**config.mk**
```make
export PLATFORM = asap7
export DESIGN_NAME = rs_ld_sd
export DESIGN_NICKNAME = d
export VERILOG_FILES = /design/src/rtl/rs_ld_sd.sv
export SDC_FILE = /design/constraint.sdc
export NUM_CORES = 1
export LEC_CHECK = 0
export CORE_ASPECT_RATIO = 1.5
export CORE_MARGIN = 1.2
export CORE_UTILIZATION = 45
export CORNER = TC
export DETAILED_ROUTE_END_ITERATION = 10
export DONT_BUFFER_PORTS = 1
export SLEW_MARGIN = 20
export SYNTH_ARGS = -nofsm -noshare
export SYNTH_HDL_FRONTEND = slang
export SYNTH_SLANG_ARGS = --single-unit
export TNS_END_PERCENT = 30
```
**constraint.sdc**
```tcl
# times in ps, capacitances in fF
create_clock -name clock -period 500 [get_ports clock]
set_input_delay 100 -clock clock [delete_from_list [all_inputs] [get_ports clock]]
set_output_delay 100 -clock clock [all_outputs]
set_load 2 [all_outputs]
```
**src/rtl/rs_ld_sd.sv**
```systemverilog
`default_nettype none
// ============================================================================
//  Module      : rs_ld_sd
//  Description : Reservation station for LD/SD address instructions. Holds
//                issued instructions until the base operand RY is available,
//                snoops the CDB for wakeup and release, and dispatches one
//                ready slot per cycle to the LD/SD address ULA.
//  Option      : define RS_OLDEST_FIRST_EN for oldest-first dispatch
//                (default build: lowest-index READY slot wins).
//  Revision    : 1.0 - initial release
// ============================================================================
module rs_ld_sd #(
   parameter int DATA_W  = 16,
   parameter int IMM_W   = 4,
   parameter int ENTRIES = 4    // 2..4: slot index travels as 2-bit RS position
) (
   input  logic              clock,
   input  logic              reset,
   input  logic              issue_valid,
   input  logic [2:0]        issue_op,
   input  logic [2:0]        issue_dest,
   input  logic [IMM_W-1:0]  issue_imm,
   input  logic              issue_ry_busy,
   input  logic [2:0]        issue_ry_reg,
   input  logic [DATA_W-1:0] issue_ry_data,
   input  logic [15:0]       cdb,
   output logic              issue_ack,
   output logic              rs_full,
   output logic [DATA_W-1:0] RY_data,
   output logic [IMM_W-1:0]  imediate,
   output logic [2:0]        reg_dest,
   output logic [2:0]        ULA_op,
   output logic [1:0]        RS_position,
   output logic              operands_ready
);

   localparam logic [15:0] c_CDB_IDLE = 16'hFFFF;

   typedef enum logic [1:0] {
      ST_FREE   = 2'd0,
      ST_WAIT   = 2'd1,
      ST_READY  = 2'd2,
      ST_ISSUED = 2'd3
   } slot_state_t;

   slot_state_t       r_state   [ENTRIES];
   logic [2:0]        r_op      [ENTRIES];
   logic [2:0]        r_dest    [ENTRIES];
   logic [IMM_W-1:0]  r_imm     [ENTRIES];
   logic [2:0]        r_ry_reg  [ENTRIES];
   logic [DATA_W-1:0] r_operand [ENTRIES];

   logic              w_cdb_valid;
   logic [DATA_W-1:0] w_cdb_value;
   logic              w_issue_bypass;
   logic              w_free_found;
   logic [1:0]        w_free_idx;
   logic              w_disp_found;
   logic [1:0]        w_disp_idx;

   // Register index (0..2) to its CDB one-hot tag; out-of-range indices never match
   function automatic logic [2:0] reg_onehot(input logic [2:0] idx);
      case (idx)
         3'd0:    reg_onehot = 3'b100;
         3'd1:    reg_onehot = 3'b010;
         3'd2:    reg_onehot = 3'b001;
         default: reg_onehot = 3'b000;
      endcase
   endfunction

   // CDB qualification: not idle and exactly one destination bit set
   always_comb begin
      w_cdb_valid    = (cdb != c_CDB_IDLE) &&
                       ((cdb[15:13] == 3'b100) || (cdb[15:13] == 3'b010) ||
                        (cdb[15:13] == 3'b001));
      w_cdb_value    = DATA_W'(cdb[9:0]);
      w_issue_bypass = w_cdb_valid && (reg_onehot(issue_ry_reg) == cdb[15:13]);
   end

   // Lowest-index FREE slot from registered state; a slot released this
   // cycle is therefore only visible from the next cycle on
   always_comb begin
      w_free_found = 1'b0;
      w_free_idx   = 2'd0;
      for (int i = ENTRIES - 1; i >= 0; i--) begin
         if (r_state[i] == ST_FREE) begin
            w_free_found = 1'b1;
            w_free_idx   = 2'(i);
         end
      end
   end

   assign rs_full   = ~w_free_found;
   assign issue_ack = issue_valid & w_free_found;

`ifdef RS_OLDEST_FIRST_EN
   logic [1:0] r_age [ENTRIES];
   logic [1:0] w_best_age;

   // Oldest READY slot wins; strict compare keeps ties on the lowest index
   always_comb begin
      w_disp_found = 1'b0;
      w_disp_idx   = 2'd0;
      w_best_age   = 2'd0;
      for (int i = 0; i < ENTRIES; i++) begin
         if ((r_state[i] == ST_READY) && (!w_disp_found || (r_age[i] > w_best_age))) begin
            w_disp_found = 1'b1;
            w_disp_idx   = 2'(i);
            w_best_age   = r_age[i];
         end
      end
   end

   // Age tracking: new slot starts at 0, other occupied slots age on each allocation
   always_ff @(posedge clock or posedge reset) begin
      if (reset) begin
         for (int i = 0; i < ENTRIES; i++) r_age[i] <= 2'd0;
      end else if (issue_ack) begin
         for (int i = 0; i < ENTRIES; i++) begin
            if (w_free_idx == 2'(i))
               r_age[i] <= 2'd0;
            else if ((r_state[i] != ST_FREE) && (r_age[i] != 2'd3))
               r_age[i] <= r_age[i] + 2'd1;
         end
      end
   end
`else
   // Lowest-index READY slot wins
   always_comb begin
      w_disp_found = 1'b0;
      w_disp_idx   = 2'd0;
      for (int i = ENTRIES - 1; i >= 0; i--) begin
         if (r_state[i] == ST_READY) begin
            w_disp_found = 1'b1;
            w_disp_idx   = 2'(i);
         end
      end
   end
`endif

   // Slot lifecycle (allocate, wake, dispatch, release) and registered dispatch outputs
   always_ff @(posedge clock or posedge reset) begin
      if (reset) begin
         for (int i = 0; i < ENTRIES; i++) begin
            r_state[i]   <= ST_FREE;
            r_op[i]      <= 3'd0;
            r_dest[i]    <= 3'd0;
            r_imm[i]     <= '0;
            r_ry_reg[i]  <= 3'd0;
            r_operand[i] <= '0;
         end
         operands_ready <= 1'b0;
         RY_data        <= '0;
         imediate       <= '0;
         reg_dest       <= 3'd0;
         ULA_op         <= 3'd0;
         RS_position    <= 2'd0;
      end else begin
         operands_ready <= w_disp_found;
         for (int i = 0; i < ENTRIES; i++) begin
            case (r_state[i])
               ST_FREE: begin
                  if (issue_ack && (w_free_idx == 2'(i))) begin
                     r_op[i]     <= issue_op;
                     r_dest[i]   <= issue_dest;
                     r_imm[i]    <= issue_imm;
                     r_ry_reg[i] <= issue_ry_reg;
                     if (!issue_ry_busy) begin
                        r_state[i]   <= ST_READY;
                        r_operand[i] <= issue_ry_data;
                     end else if (w_issue_bypass) begin
                        r_state[i]   <= ST_READY;
                        r_operand[i] <= w_cdb_value;
                     end else begin
                        r_state[i]   <= ST_WAIT;
                     end
                  end
               end
               ST_WAIT: begin
                  if (w_cdb_valid && (reg_onehot(r_ry_reg[i]) == cdb[15:13])) begin
                     r_state[i]   <= ST_READY;
                     r_operand[i] <= w_cdb_value;
                  end
               end
               ST_READY: begin
                  if (w_disp_found && (w_disp_idx == 2'(i))) begin
                     r_state[i]  <= ST_ISSUED;
                     RY_data     <= r_operand[i];
                     imediate    <= r_imm[i];
                     reg_dest    <= r_dest[i];
                     ULA_op      <= r_op[i];
                     RS_position <= 2'(i);
                  end
               end
               ST_ISSUED: begin
                  // Only an LD/SD-ULA completion naming this slot frees it
                  if (w_cdb_valid && !cdb[10] && (cdb[12:11] == 2'(i)))
                     r_state[i] <= ST_FREE;
               end
               default: r_state[i] <= ST_FREE;
            endcase
         end
      end
   end

endmodule
`default_nettype wire

```
==> results.md, run 1 <==
| Item | Value | Unit |
|:---|:---|:---|
| Biggest regs | r_operand: 64 flops, RY_data: 16 flops, r_imm: 16 flops | - |
| Count of input and output buffers | 0 | - |
| Data arrival time at the worst-slack endpoint | 287 | ps |
| VDD IR max | 3870 | uV |
| Count of final setup violators | 0 | - |
| Critical-path cell list | NAND2x1, AND4x1, NOR2x1 | - |
| Total setup buffers inserted after CTS | 0 | - |
| Antenna Diode Count | 0 | - |
| Clock tree root driver cell | BUFx4 | - |
| Max Cap Viol | 0 | - |
| Slew at the pin closest to its max-slew limit | 224 | ps |
| Number of buffers between clock root and the deepest sink | 2 | - |
| Synth Warn # | 1 | - |
| Drt total wl | 3000 | um |
| Fraction of registers with async set/reset | 100 | % |
| Routability cong. | 0.582 | - |
| Worst-case clock skew | 5.60 | ps |
| Cells taking the most area after synthesis | DFFASRHQNx1 48%, OA21x2 6.9%, AO21x1 5.6% | - |
| Sequential element share of the synthesized area | 48.0 | % |
| Maximum single-stage delay on the critical path | 87 | ps |
| Post-route cell area | 134 | sq um |
| TritonCTS clock tree | built | - |
| Placed insts | 1072 | - |
| Die Span X | 15.8 | um |
| Number of instances in the synthesized netlist | 819 | - |
| Startpoint Class | flop | - |
| Via density | 7.70 | - |
| FF+latch area | 58.0 | sq um |
| Cts-stage hold buffer count | 0 | - |
| Most used standard cell by instance count after synthesis | DFFASRHQNx1 | - |
| Ranking of synthesized cells by instance count | 153 x DFFASRHQNx1, 101 x INVx1, 82 x OA21x2 | - |
| Number of non-filler instances in the completed layout | 1105 | - |
| Max Freq | 2580 | MHz |
| Detailed-router iteration count before antenna repair | 4 | - |
| Fraction of the mapped netlist area in compound gates | 26.9 | % |
| Antenna Violating Nets Remaining | 0 | - |
| Top delay family on crit path | simple AND/OR/NAND/NOR gates | - |
| Final Hold Violating Endpoints | 0 | - |
| XOR/XNOR share of the synthesized area | 0.133 | % |
| Unrepaired setup endpoints after global routing | false | - |
| Core box area | 262 | sq um |
| Aggregate negative setup slack | 0 | ps |
| Filler Cell Count | 1408 | - |
| Total cell area at the placement stage | 128 | sq um |
| Setup CP Type | reg2out | - |
| Type of the most critical hold path | in2reg | - |
| Vert. Die Dim | 22.5 | um |
| Number of resized instances in the post-cts repair step | 0 | - |
| Remaining routing DRC violations | 0 | - |
| Leftover overflow at the end of global routing | 0 | - |
| Start point of the worst min-delay path | issue_dest[1] | - |
| Crit share post-route | 77.5 | % |
| Starting density of the core | 46.1 | % |
| Launching element of the worst setup path | r_state[6]$_DFFE_PP0P_ | - |
| Number of flip-flops in the largest register | 64 | - |
| Main combinational cell family by area after synthesis | compound AO/OA/AOI/OAI gates | - |
| Die Area | 354 | sq um |
| Library cell contributing the largest single delay on the critical path | DFFASRHQNx1 | - |
| Result of the run | complete, no violations | - |
| Global-route wire length before repair | 4460 | um |
| Post-synthesis instance area | 121 | sq um |
| Net count reported at finish | 996 | - |
| Number of top-level pins | 80 | - |
| Element type at the critical path end | output port | - |
| Num Clock Sinks | 153 | - |
| Overall track demand over capacity in global routing | 10.3 | % |
| Number of vias in the routed layout | 8507 | - |
| Average size of a mapped cell | 0.147 | sq um |
| Vias in the first global route | 7579 | - |
| Library cell occupying the most area in the post-synthesis netlist | DFFASRHQNx1 | - |
| Max Fanout on Critical Path | 8 | - |
| Reg-to-reg critical path startpoint | r_state[1]$_DFFE_PP0P_ | - |
| Ratio of cells with drive above 1 in the final layout | 24.2 | % |
| Relative slew slack | 29.9 | % |
| Max-slew violation count | 0 | - |
| Number of buffers inserted during clock tree synthesis | 17 | - |
| Pin count of the biggest net entering global routing | 95 | - |
| Signed area change from the synthesized netlist to the final layout | 10.8 | % |
| Clock-pin transition on the worst setup and hold timing paths | 16 | ps |
| Area share of fa/ha/maj cells after synthesis | 0 | % |
| Total power divided by cell area | 14800 | nW/um^2 |
| Count of buffering cells on the critical path with inverters included | 0 | - |
| Wire per inst | 2.71 | um |
| Fraction of synthesized cell area taken by the top area cell type | 48.0 | % |
| Drt initial violations | 253 | - |
| Most flops, register | r_operand | - |
| Maximum level of the CTS H-tree | 4 | - |
| DP Wirelength | 2040 | um |
| Leakage dissipation | 84.9 | nW |
| Required time reported for the critical path endpoint | 400 | ps |
| Number of distinct standard cells referenced by the synthesized netlist | 38 | - |
| Share of synthesized cell area in and, or, nand and nor gates | 17.1 | % |
| Worst-skew pair later-pin latency | 86 | ps |
| Area of combinational cells with multiple inputs | 53.3 | sq um |
| Row Count | 73 | - |
| Seq cells post-synth | 153 | - |
| Fin crit period | 387 | ps |
| Primary FF master, synth | DFFASRHQNx1 | - |
-- worst register-to-register path, stage delays in order (launching register included) --
cell and delay, ps:
DFFASRHQNx1 76, INVx1 31, AND2x2 63, AO21x1 42, NOR2x1 62, INVx2 32
OA222x2 40, NAND2x1 14
-- power breakdown --
group | leakage [nW] | internal, mW | switching [mW] | total (mW)
Clock | 7.56 | 0.195 | 0.146 | 0.342
Combinational | 50.0 | 0.411 | 0.468 | 0.879
Sequential | 27.3 | 0.620 | 0.135 | 0.754
-- final cells by class --
class	instances	area share [%]
Timing Repair Buffer	12	1.00
Multi-Input combinational cell	505	39.9
Inverter	105	3.53
Clock inverter	7	0.632
Sequential cell	153	43.4
Tie cell	153	5.00
Clock buffer	24	3.44
Tap cell	146	3.18
-- cell families after synthesis --
logic type,Yosys count
other,1
AO/OA/AOI/OAI,280
XOR/XNOR,1
AND/OR/NAND/NOR,224
buffers and inverters,160
flip-flops,153
-- path summary, 6_finish.rpt --
check	cells past startpoint	endpoint	slack (ps)
setup / recovery	3	issue_ack	113
hold / removal	1	r_dest[1]$_DFFE_PP0P_	20
setup reg to reg	7	RY_data[10]$_DFF_PP0_	120
hold reg to reg	1	r_operand[30]$_DFFE_PP0P_	56
max in group asynchronous	2	r_operand[39]$_DFFE_PP0P_	326
min in group asynchronous	1	RY_data[0]$_DFF_PP0_	21
-- cells in the final DEF (no fill, tap or decap), types with 2 or more instances in the layout --
cell type    synthesis  layout
AND2x2              48      48
AND3x1              23      23
AND4x1               3       3
AO21x1              77      77
AO21x2              10      10
AO221x1             24      24
AO31x2               2       2
AOI21x1              3       3
AOI22x1             23      23
BUFx10               0      21
BUFx3                8       8
BUFx6f               7       3
BUFx8                0       2
DFFASRHQNx1        153     153
INVx1              101     100
INVx2                3       3
INVx3                0       3
INVx4                1       2
INVx5                0       3
NAND2x1             65      65
NAND2x2              2       2
NOR2x1               8       8
NOR2x2               2       2
OA211x2              2       2
OA21x2              82      82
OA222x2             26      26
OA22x2               3       3
OAI21x1             25      25
OR2x2                4       4
OR3x1               35      35
OR4x1               16      16
OR5x1               15      15
TIEHIx1              1     153
-- stage by stage --
| stage | power (mW) | hold slack (ps) | setup slack (ps) | utilization [%] |
|---|---|---|---|---|
| 6_report | 1.98 | 20.1 | 113 | 51.1 |
| 5_1_grt | 2.04 | 12.1 | 101 | 51.1 |
| 4_1_cts | 1.97 | 15.8 | 108 | 51.0 |
| 3_5_place_dp | 1.63 | 56.1 | 122 | 48.9 |
| 3_3_place_gp | 1.63 | 55.5 | 126 | 48.9 |
| 2_1_floorplan | 1.54 | 54.0 | 149 | - |
-- per-layer routing --
metal	vias up	global-route usage [%]	wire length [um]	part of all wire, %
M1	2997	-	-	-
M2	4912	21.3	1020	34
M3	513	22.7	1610	54
M4	85	2.77	258	8.6
M5	0	3.26	116	3.9
M6	0	0	0	0
M7	-	0	0	0
No activity file was read; power rests on OpenSTA's default activity.
==> run 2, diff against run 1 <==
==> constraint.sdc (replaced) <==
# times in ps, capacitances in fF
create_clock -name clock -period 370 [get_ports clock]
set_input_delay 74 -clock clock [delete_from_list [all_inputs] [get_ports clock]]
set_output_delay 74 -clock clock [all_outputs]
set_load 2 [all_outputs]
==> results.md, run 2 (synthesis results as in run 1) <==
| Item | Value | Unit |
|:---|:---|:---|
| Routed length on M2 | 1010 | um |
| Max Fanout on Critical Path | 16 | - |
| Clock-pin transition on the worst setup and hold timing paths | 16 | ps |
| Setup CP Type | reg2reg | - |
| Slew at the pin closest to its max-slew limit | 218 | ps |
| Fin crit period | 362 | ps |
| Net count reported at finish | 1025 | - |
| Worst slack at placement | 15.5 | ps |
| Count of buffering cells on the critical path with inverters included | 0 | - |
| Most frequent cells in the layout | 153 x DFFASRHQNx1, 153 x TIEHIx1, 100 x INVx1 | - |
| Worst-case clock skew | 6.68 | ps |
| Max Freq | 2770 | MHz |
| Total power divided by cell area | 19600 | nW/um^2 |
| Maximum single-stage delay on the critical path | 86 | ps |
| Die Span X | 15.8 | um |
| Type of the most critical hold path | in2reg | - |
| Row Count | 73 | - |
| Data arrival time at the worst-slack endpoint | 427 | ps |
| DP Wirelength | 2050 | um |
| Starting density of the core | 46.1 | % |
| Aggregate negative setup slack | 0 | ps |
| TritonCTS clock tree | built | - |
| Result of the run | complete, no violations | - |
| Launching element of the worst setup path | r_state[6]$_DFFE_PP0P_ | - |
| Pin count of the biggest net entering global routing | 73 | - |
| Crit share post-route | 97.7 | % |
| Signed area change from the synthesized netlist to the final layout | 12.3 | % |
| Wire per inst | 2.65 | um |
| Element type at the critical path end | flop | - |
| Biggest regs | r_operand: 64 flops, RY_data: 16 flops, r_imm: 16 flops | - |
| Die Area | 354 | sq um |
| Final Hold Violating Endpoints | 0 | - |
| Number of buffers between clock root and the deepest sink | 2 | - |
| Vert. Die Dim | 22.5 | um |
| Worst-skew pair later-pin latency | 86 | ps |
| Library cell contributing the largest single delay on the critical path | DFFASRHQNx1 | - |
| Count of final setup violators | 0 | - |
| Max Cap Viol | 0 | - |
| Max-slew violation count | 0 | - |
| Vias in the first global route | 7726 | - |
| Leakage dissipation | 87.0 | nW |
| Number of vias in the routed layout | 8548 | - |
| Number of buffers inserted during clock tree synthesis | 17 | - |
| Core box area | 262 | sq um |
| WL M4 | 237 | um |
| Maximum level of the CTS H-tree | 4 | - |
| Start point of the worst min-delay path | issue_ry_busy | - |
| Count of input and output buffers | 0 | - |
| Cell repeated most along the worst path | NAND2x1 | - |
| Clock tree root driver cell | BUFx4 | - |
| Top delay family on crit path | simple AND/OR/NAND/NOR gates | - |
| Num Clock Sinks | 153 | - |
| Antenna Diode Count | 0 | - |
| Ratio of cells with drive above 1 in the final layout | 26.4 | % |
| Overall track demand over capacity in global routing | 10.3 | % |
| Leftover overflow at the end of global routing | 0 | - |
| Number of top-level pins | 80 | - |
| Drt initial violations | 237 | - |
| Relative slew slack | 31.8 | % |
| Top layer used by detailed routing | M5 | - |
| M3 wire length | 1650 | um |
| Most flops, register | r_operand | - |
| Number of flip-flops in the largest register | 64 | - |
| VDD IR max | 5370 | uV |
| Antenna Violating Nets Remaining | 0 | - |
| Global-route wire length before repair | 4500 | um |
| Unrepaired setup endpoints after global routing | false | - |
| Critical-path cell list | NAND2x1, AND4x1, NAND2x1, AO32x1, NOR2x2, OA21x2 | - |
| Routability cong. | 0.576 | - |
| Setup slack of the critical path after layout | 8.37 | ps |
| Drt total wl | 3010 | um |
| Required time reported for the critical path endpoint | 435 | ps |
| Startpoint Class | flop | - |
| Reg-to-reg critical path startpoint | r_state[6]$_DFFE_PP0P_ | - |
| Via density | 7.54 | - |
| Detailed-router iteration count before antenna repair | 4 | - |
| Remaining routing DRC violations | 0 | - |
| Utilization of the core after routing | 51.8 | % |
run 2: cell types whose count changed in the layout (fill, tap and decap cells not counted), sizes merged:
cell  before  now
INV      111  113
BUF       36   63
run 2: path summary, 6_finish.rpt:
kind | slack [ps] | endpoint | cells past startpoint
worst max-delay path | 8 | r_operand[8]$_DFFE_PP0P_ | 6
max in group asynchronous | 216 | r_ry_reg[3]$_DFFE_PP0P_ | 3
worst min register to register | 56 | r_operand[47]$_DFFE_PP0P_ | 1
min in group asynchronous | 17 | r_operand[44]$_DFFE_PP0P_ | 2
worst max register to register | 8 | r_operand[8]$_DFFE_PP0P_ | 6
worst min-delay path | 8 | r_operand[58]$_DFFE_PP0P_ | 2
run 2: through the flow:
stage | instance area [sq um] | hold WS (ps) | instances | power, mW
finish | 136 | 7.87 | 1134 | 2.65
global route | 136 | 2.62 | 1134 | 2.75
CTS | 135 | 2.68 | 1132 | 2.66
detailed placement | 129 | 56.0 | 1088 | 2.22
global placement | 129 | 55.6 | 1088 | 2.21
floorplan | 127 | 54.0 | 971 | 2.08
run 2: report_power, final:
group | internal, mW | total, mW | switching (mW)
combinational | 0.568 | 1.21 | 0.639
sequential | 0.837 | 1.01 | 0.175
clock | 0.237 | 0.434 | 0.197
total | 1.64 | 2.65 | 1.01
run 2: area by class of cell:
type,instances,area (sq um)
inverter,105,4.72
clock inverter,9,0.977
timing repair buffer,41,3.56
fill,1432,126
sequential,153,58.0
tie,153,6.69
tap,146,4.26
multi-input combinational,505,53.3
clock buffer,22,4.10
run 2: timing repair:
item	CTS	global route
endpoints found under the hold margin	52	7
resized for setup	0	0
endpoints found under the setup margin	0	11
setup buffers	0	1
hold buffers	13	1
run 2: metal layers:
metal,vias to the layer above,track usage [%]
M7,-,0
M6,0,0
M5,0,3.08
M4,72,2.43
M3,513,22.9
M2,4908,21.5
M1,3055,-
==> run 3, diff against run 2 <==
--- a/config.mk
+++ b/config.mk
@@ -9,6 +9,7 @@
 export CORE_MARGIN = 1.2
 export CORE_UTILIZATION = 45
 export CORNER = TC
+export CTS_CLUSTER_SIZE = 16
 export DETAILED_ROUTE_END_ITERATION = 10
 export DONT_BUFFER_PORTS = 1
 export SLEW_MARGIN = 20
==> constraint.sdc (replaced) <==
# times in ps, capacitances in fF
create_clock -name clock -period 340 [get_ports clock]
set_input_delay 68 -clock clock [delete_from_list [all_inputs] [get_ports clock]]
set_output_delay 68 -clock clock [all_outputs]
set_load 2 [all_outputs]
==> results.md, run 3 (synthesis results as in run 1) <==
| Item | Value | Unit |
|:---|:---|:---|
| Detailed-router iteration count before antenna repair | 6 | - |
| DP Wirelength | 2100 | um |
| Unrepaired setup endpoints after global routing | true | - |
| Clock network power share | 16.8 | % |
| Number of buffers between clock root and the deepest sink | 2 | - |
| Max Freq | 3010 | MHz |
| Library cell contributing the largest single delay on the critical path | DFFASRHQNx1 | - |
| Vert. Die Dim | 22.5 | um |
| Relative slew slack | 47.9 | % |
| Overall track demand over capacity in global routing | 10.6 | % |
| Comb power frac | 45.9 | % |
| Net count reported at finish | 1048 | - |
| Leftover overflow at the end of global routing | 0 | - |
| Placed insts | 1096 | - |
| Post-route cell area | 138 | sq um |
| Utilization of the core after routing | 52.7 | % |
| Wire per inst | 2.67 | um |
| Die Area | 354 | sq um |
| Total cell area at the placement stage | 130 | sq um |
| Power share of the sequential group | 37.3 | % |
| Aggregate negative setup slack | 0 | ps |
| Max Cap Viol | 0 | - |
| Final Hold Violating Endpoints | 0 | - |
| Biggest regs | r_operand: 64 flops, RY_data: 16 flops, r_imm: 16 flops | - |
| Worst slack at placement | 10.0 | ps |
| Row Count | 73 | - |
| Number of flip-flops in the largest register | 64 | - |
| Fin crit period | 333 | ps |
| Worst-case clock skew | 5.63 | ps |
| Starting density of the core | 46.1 | % |
| Global-route wire length before repair | 4570 | um |
| Count of final setup violators | 0 | - |
| Startpoint Class | flop | - |
| Cell repeated most along the worst path | BUFx3 | - |
| Leakage dissipation | 90.0 | nW |
| Number of buffers inserted during clock tree synthesis | 17 | - |
| Type of the most critical hold path | in2async | - |
| Slew at the pin closest to its max-slew limit | 167 | ps |
| Crit share post-route | 97.8 | % |
| Vias in the first global route | 7918 | - |
| Maximum level of the CTS H-tree | 4 | - |
| Number of vias in the routed layout | 8688 | - |
| Antenna Diode Count | 0 | - |
| Filler Cell Count | 1374 | - |
| Drt total wl | 3090 | um |
| Clock-pin transition on the worst setup and hold timing paths | 16 | ps |
| Core box area | 262 | sq um |
| Internal Power | 1.81 | mW |
| Number of non-filler instances in the completed layout | 1157 | - |
| Most flops, register | r_operand | - |
| Number of resized instances in the post-cts repair step | 0 | - |
| Net Switching | 1.12 | mW |
| Most frequent cells in the layout | 153 x DFFASRHQNx1, 153 x TIEHIx1, 100 x INVx1 | - |
| Num Clock Sinks | 153 | - |
| Ratio of cells with drive above 1 in the final layout | 28.1 | % |
| Routability cong. | 0.610 | - |
| Antenna Violating Nets Remaining | 0 | - |
| Data arrival time at the worst-slack endpoint | 265 | ps |
| Drt initial violations | 204 | - |
| Max Fanout on Critical Path | 3 | - |
| Switching portion of total power | 38.2 | % |
| Result of the run | complete, no violations | - |
| TritonCTS clock tree | built | - |
| Count of input and output buffers | 0 | - |
| Remaining routing DRC violations | 0 | - |
| Number of top-level pins | 80 | - |
| Critical-path cell list | NAND2x1, BUFx3, AND4x1, BUFx3 | - |
| Post-layout total power | 2.93 | mW |
| Required time reported for the critical path endpoint | 272 | ps |
| Setup slack of the critical path after layout | 7.45 | ps |
| Via density | 7.51 | - |
| Signed area change from the synthesized netlist to the final layout | 14.3 | % |
| Clock tree root driver cell | BUFx4 | - |
| Element type at the critical path end | output port | - |
| Worst slack on hold paths | 6.33 | ps |
| Setup CP Type | reg2out | - |
| Die Span X | 15.8 | um |
| VDD IR max | 5910 | uV |
| Max-slew violation count | 0 | - |
| Maximum single-stage delay on the critical path | 65 | ps |
| Total power divided by cell area | 21300 | nW/um^2 |
| Pin count of the biggest net entering global routing | 54 | - |
| Worst-skew pair later-pin latency | 88 | ps |
## run 3: cell count changes in the layout (fill, tap and decap cells not counted)
| cell | previous run | this run |
|---|---|---|
| BUFx3 | 24 | 30 |
| BUFx6f | 3 | 5 |
| INVx6 | 0 | 3 |
| BUFx2 | 16 | 29 |
| INVx3 | 4 | 3 |
| BUFx8 | 1 | 2 |
| CKINVDCx6p67 | 0 | 1 |
| INVx4 | 5 | 3 |
## run 3: what timing repair did
item / in CTS / in global routing
setup endpoints to repair: 2 / 2
setup buffers: 1 / 0
hold buffers: 26 / 3
hold endpoints to repair: 137 / 4
## run 3: final cells by class
cell class	instances	area, sq um	share of cell area [%]
Clock inverter	10	1.43	1.04
Tap cell	146	4.26	3.08
Sequential cell	153	58.0	42.0
Clock buffer	21	4.13	2.99
Inverter	105	4.72	3.42
Tie cell	153	6.69	4.85
Multi-Input combinational cell	505	53.3	38.6
Timing Repair Buffer	64	5.47	3.96
## run 3: power groups by stage
stage / registers (mW) / clock network [mW] / logic (mW)
after floorplan: 1.07 / 0 / 1.19
after global placement: 1.11 / 0 / 1.32
after detailed placement: 1.11 / 0 / 1.33
after CTS: 1.10 / 0.499 / 1.35
after global routing: 1.11 / 0.517 / 1.41
final: 1.09 / 0.493 / 1.35
## run 3: path summary, 6_finish.rpt
| check | start | to | slack, ps | cells past startpoint |
|---|---|---|---|---|
| max in group asynchronous | reset | r_operand[24]$_DFFE_PP0P_ | 205 | 3 |
| worst min-delay path | reset | r_operand[18]$_DFFE_PP0P_ | 6 | 2 |
| min in group clock | issue_ry_data[15] | r_operand[47]$_DFFE_PP0P_ | 7 | 3 |
| worst max register to register | r_state[7]$_DFFE_PP0P_ | r_operand[4]$_DFFE_PP0P_ | 12 | 6 |
| worst max-delay path | r_state[5]$_DFFE_PP0P_ | rs_full | 7 | 4 |
| worst min register to register | r_operand[31]$_DFFE_PP0P_ | r_operand[31]$_DFFE_PP0P_ | 56 | 1 |
## run 3: critical path, delay by kind of cell, from the launching register on
| kind | cells | cell delay (ps) |
|---|---|---|
| and+or+nand+nor | 2 | 64 |
| DFF | 1 | 65 |
| buffers and inverters | 2 | 48 |
## run 3: layer usage
| layer | wire [um] | global-route usage [%] | part of all wire [%] |
|---|---|---|---|
| M3 | 1690 | 23.6 | 55 |
| M4 | 249 | 2.49 | 8.1 |
| M6 | 0 | 0 | 0 |
| M2 | 1030 | 21.6 | 33 |
| M5 | 124 | 3.96 | 4.0 |
| M7 | 0 | 0 | 0 |
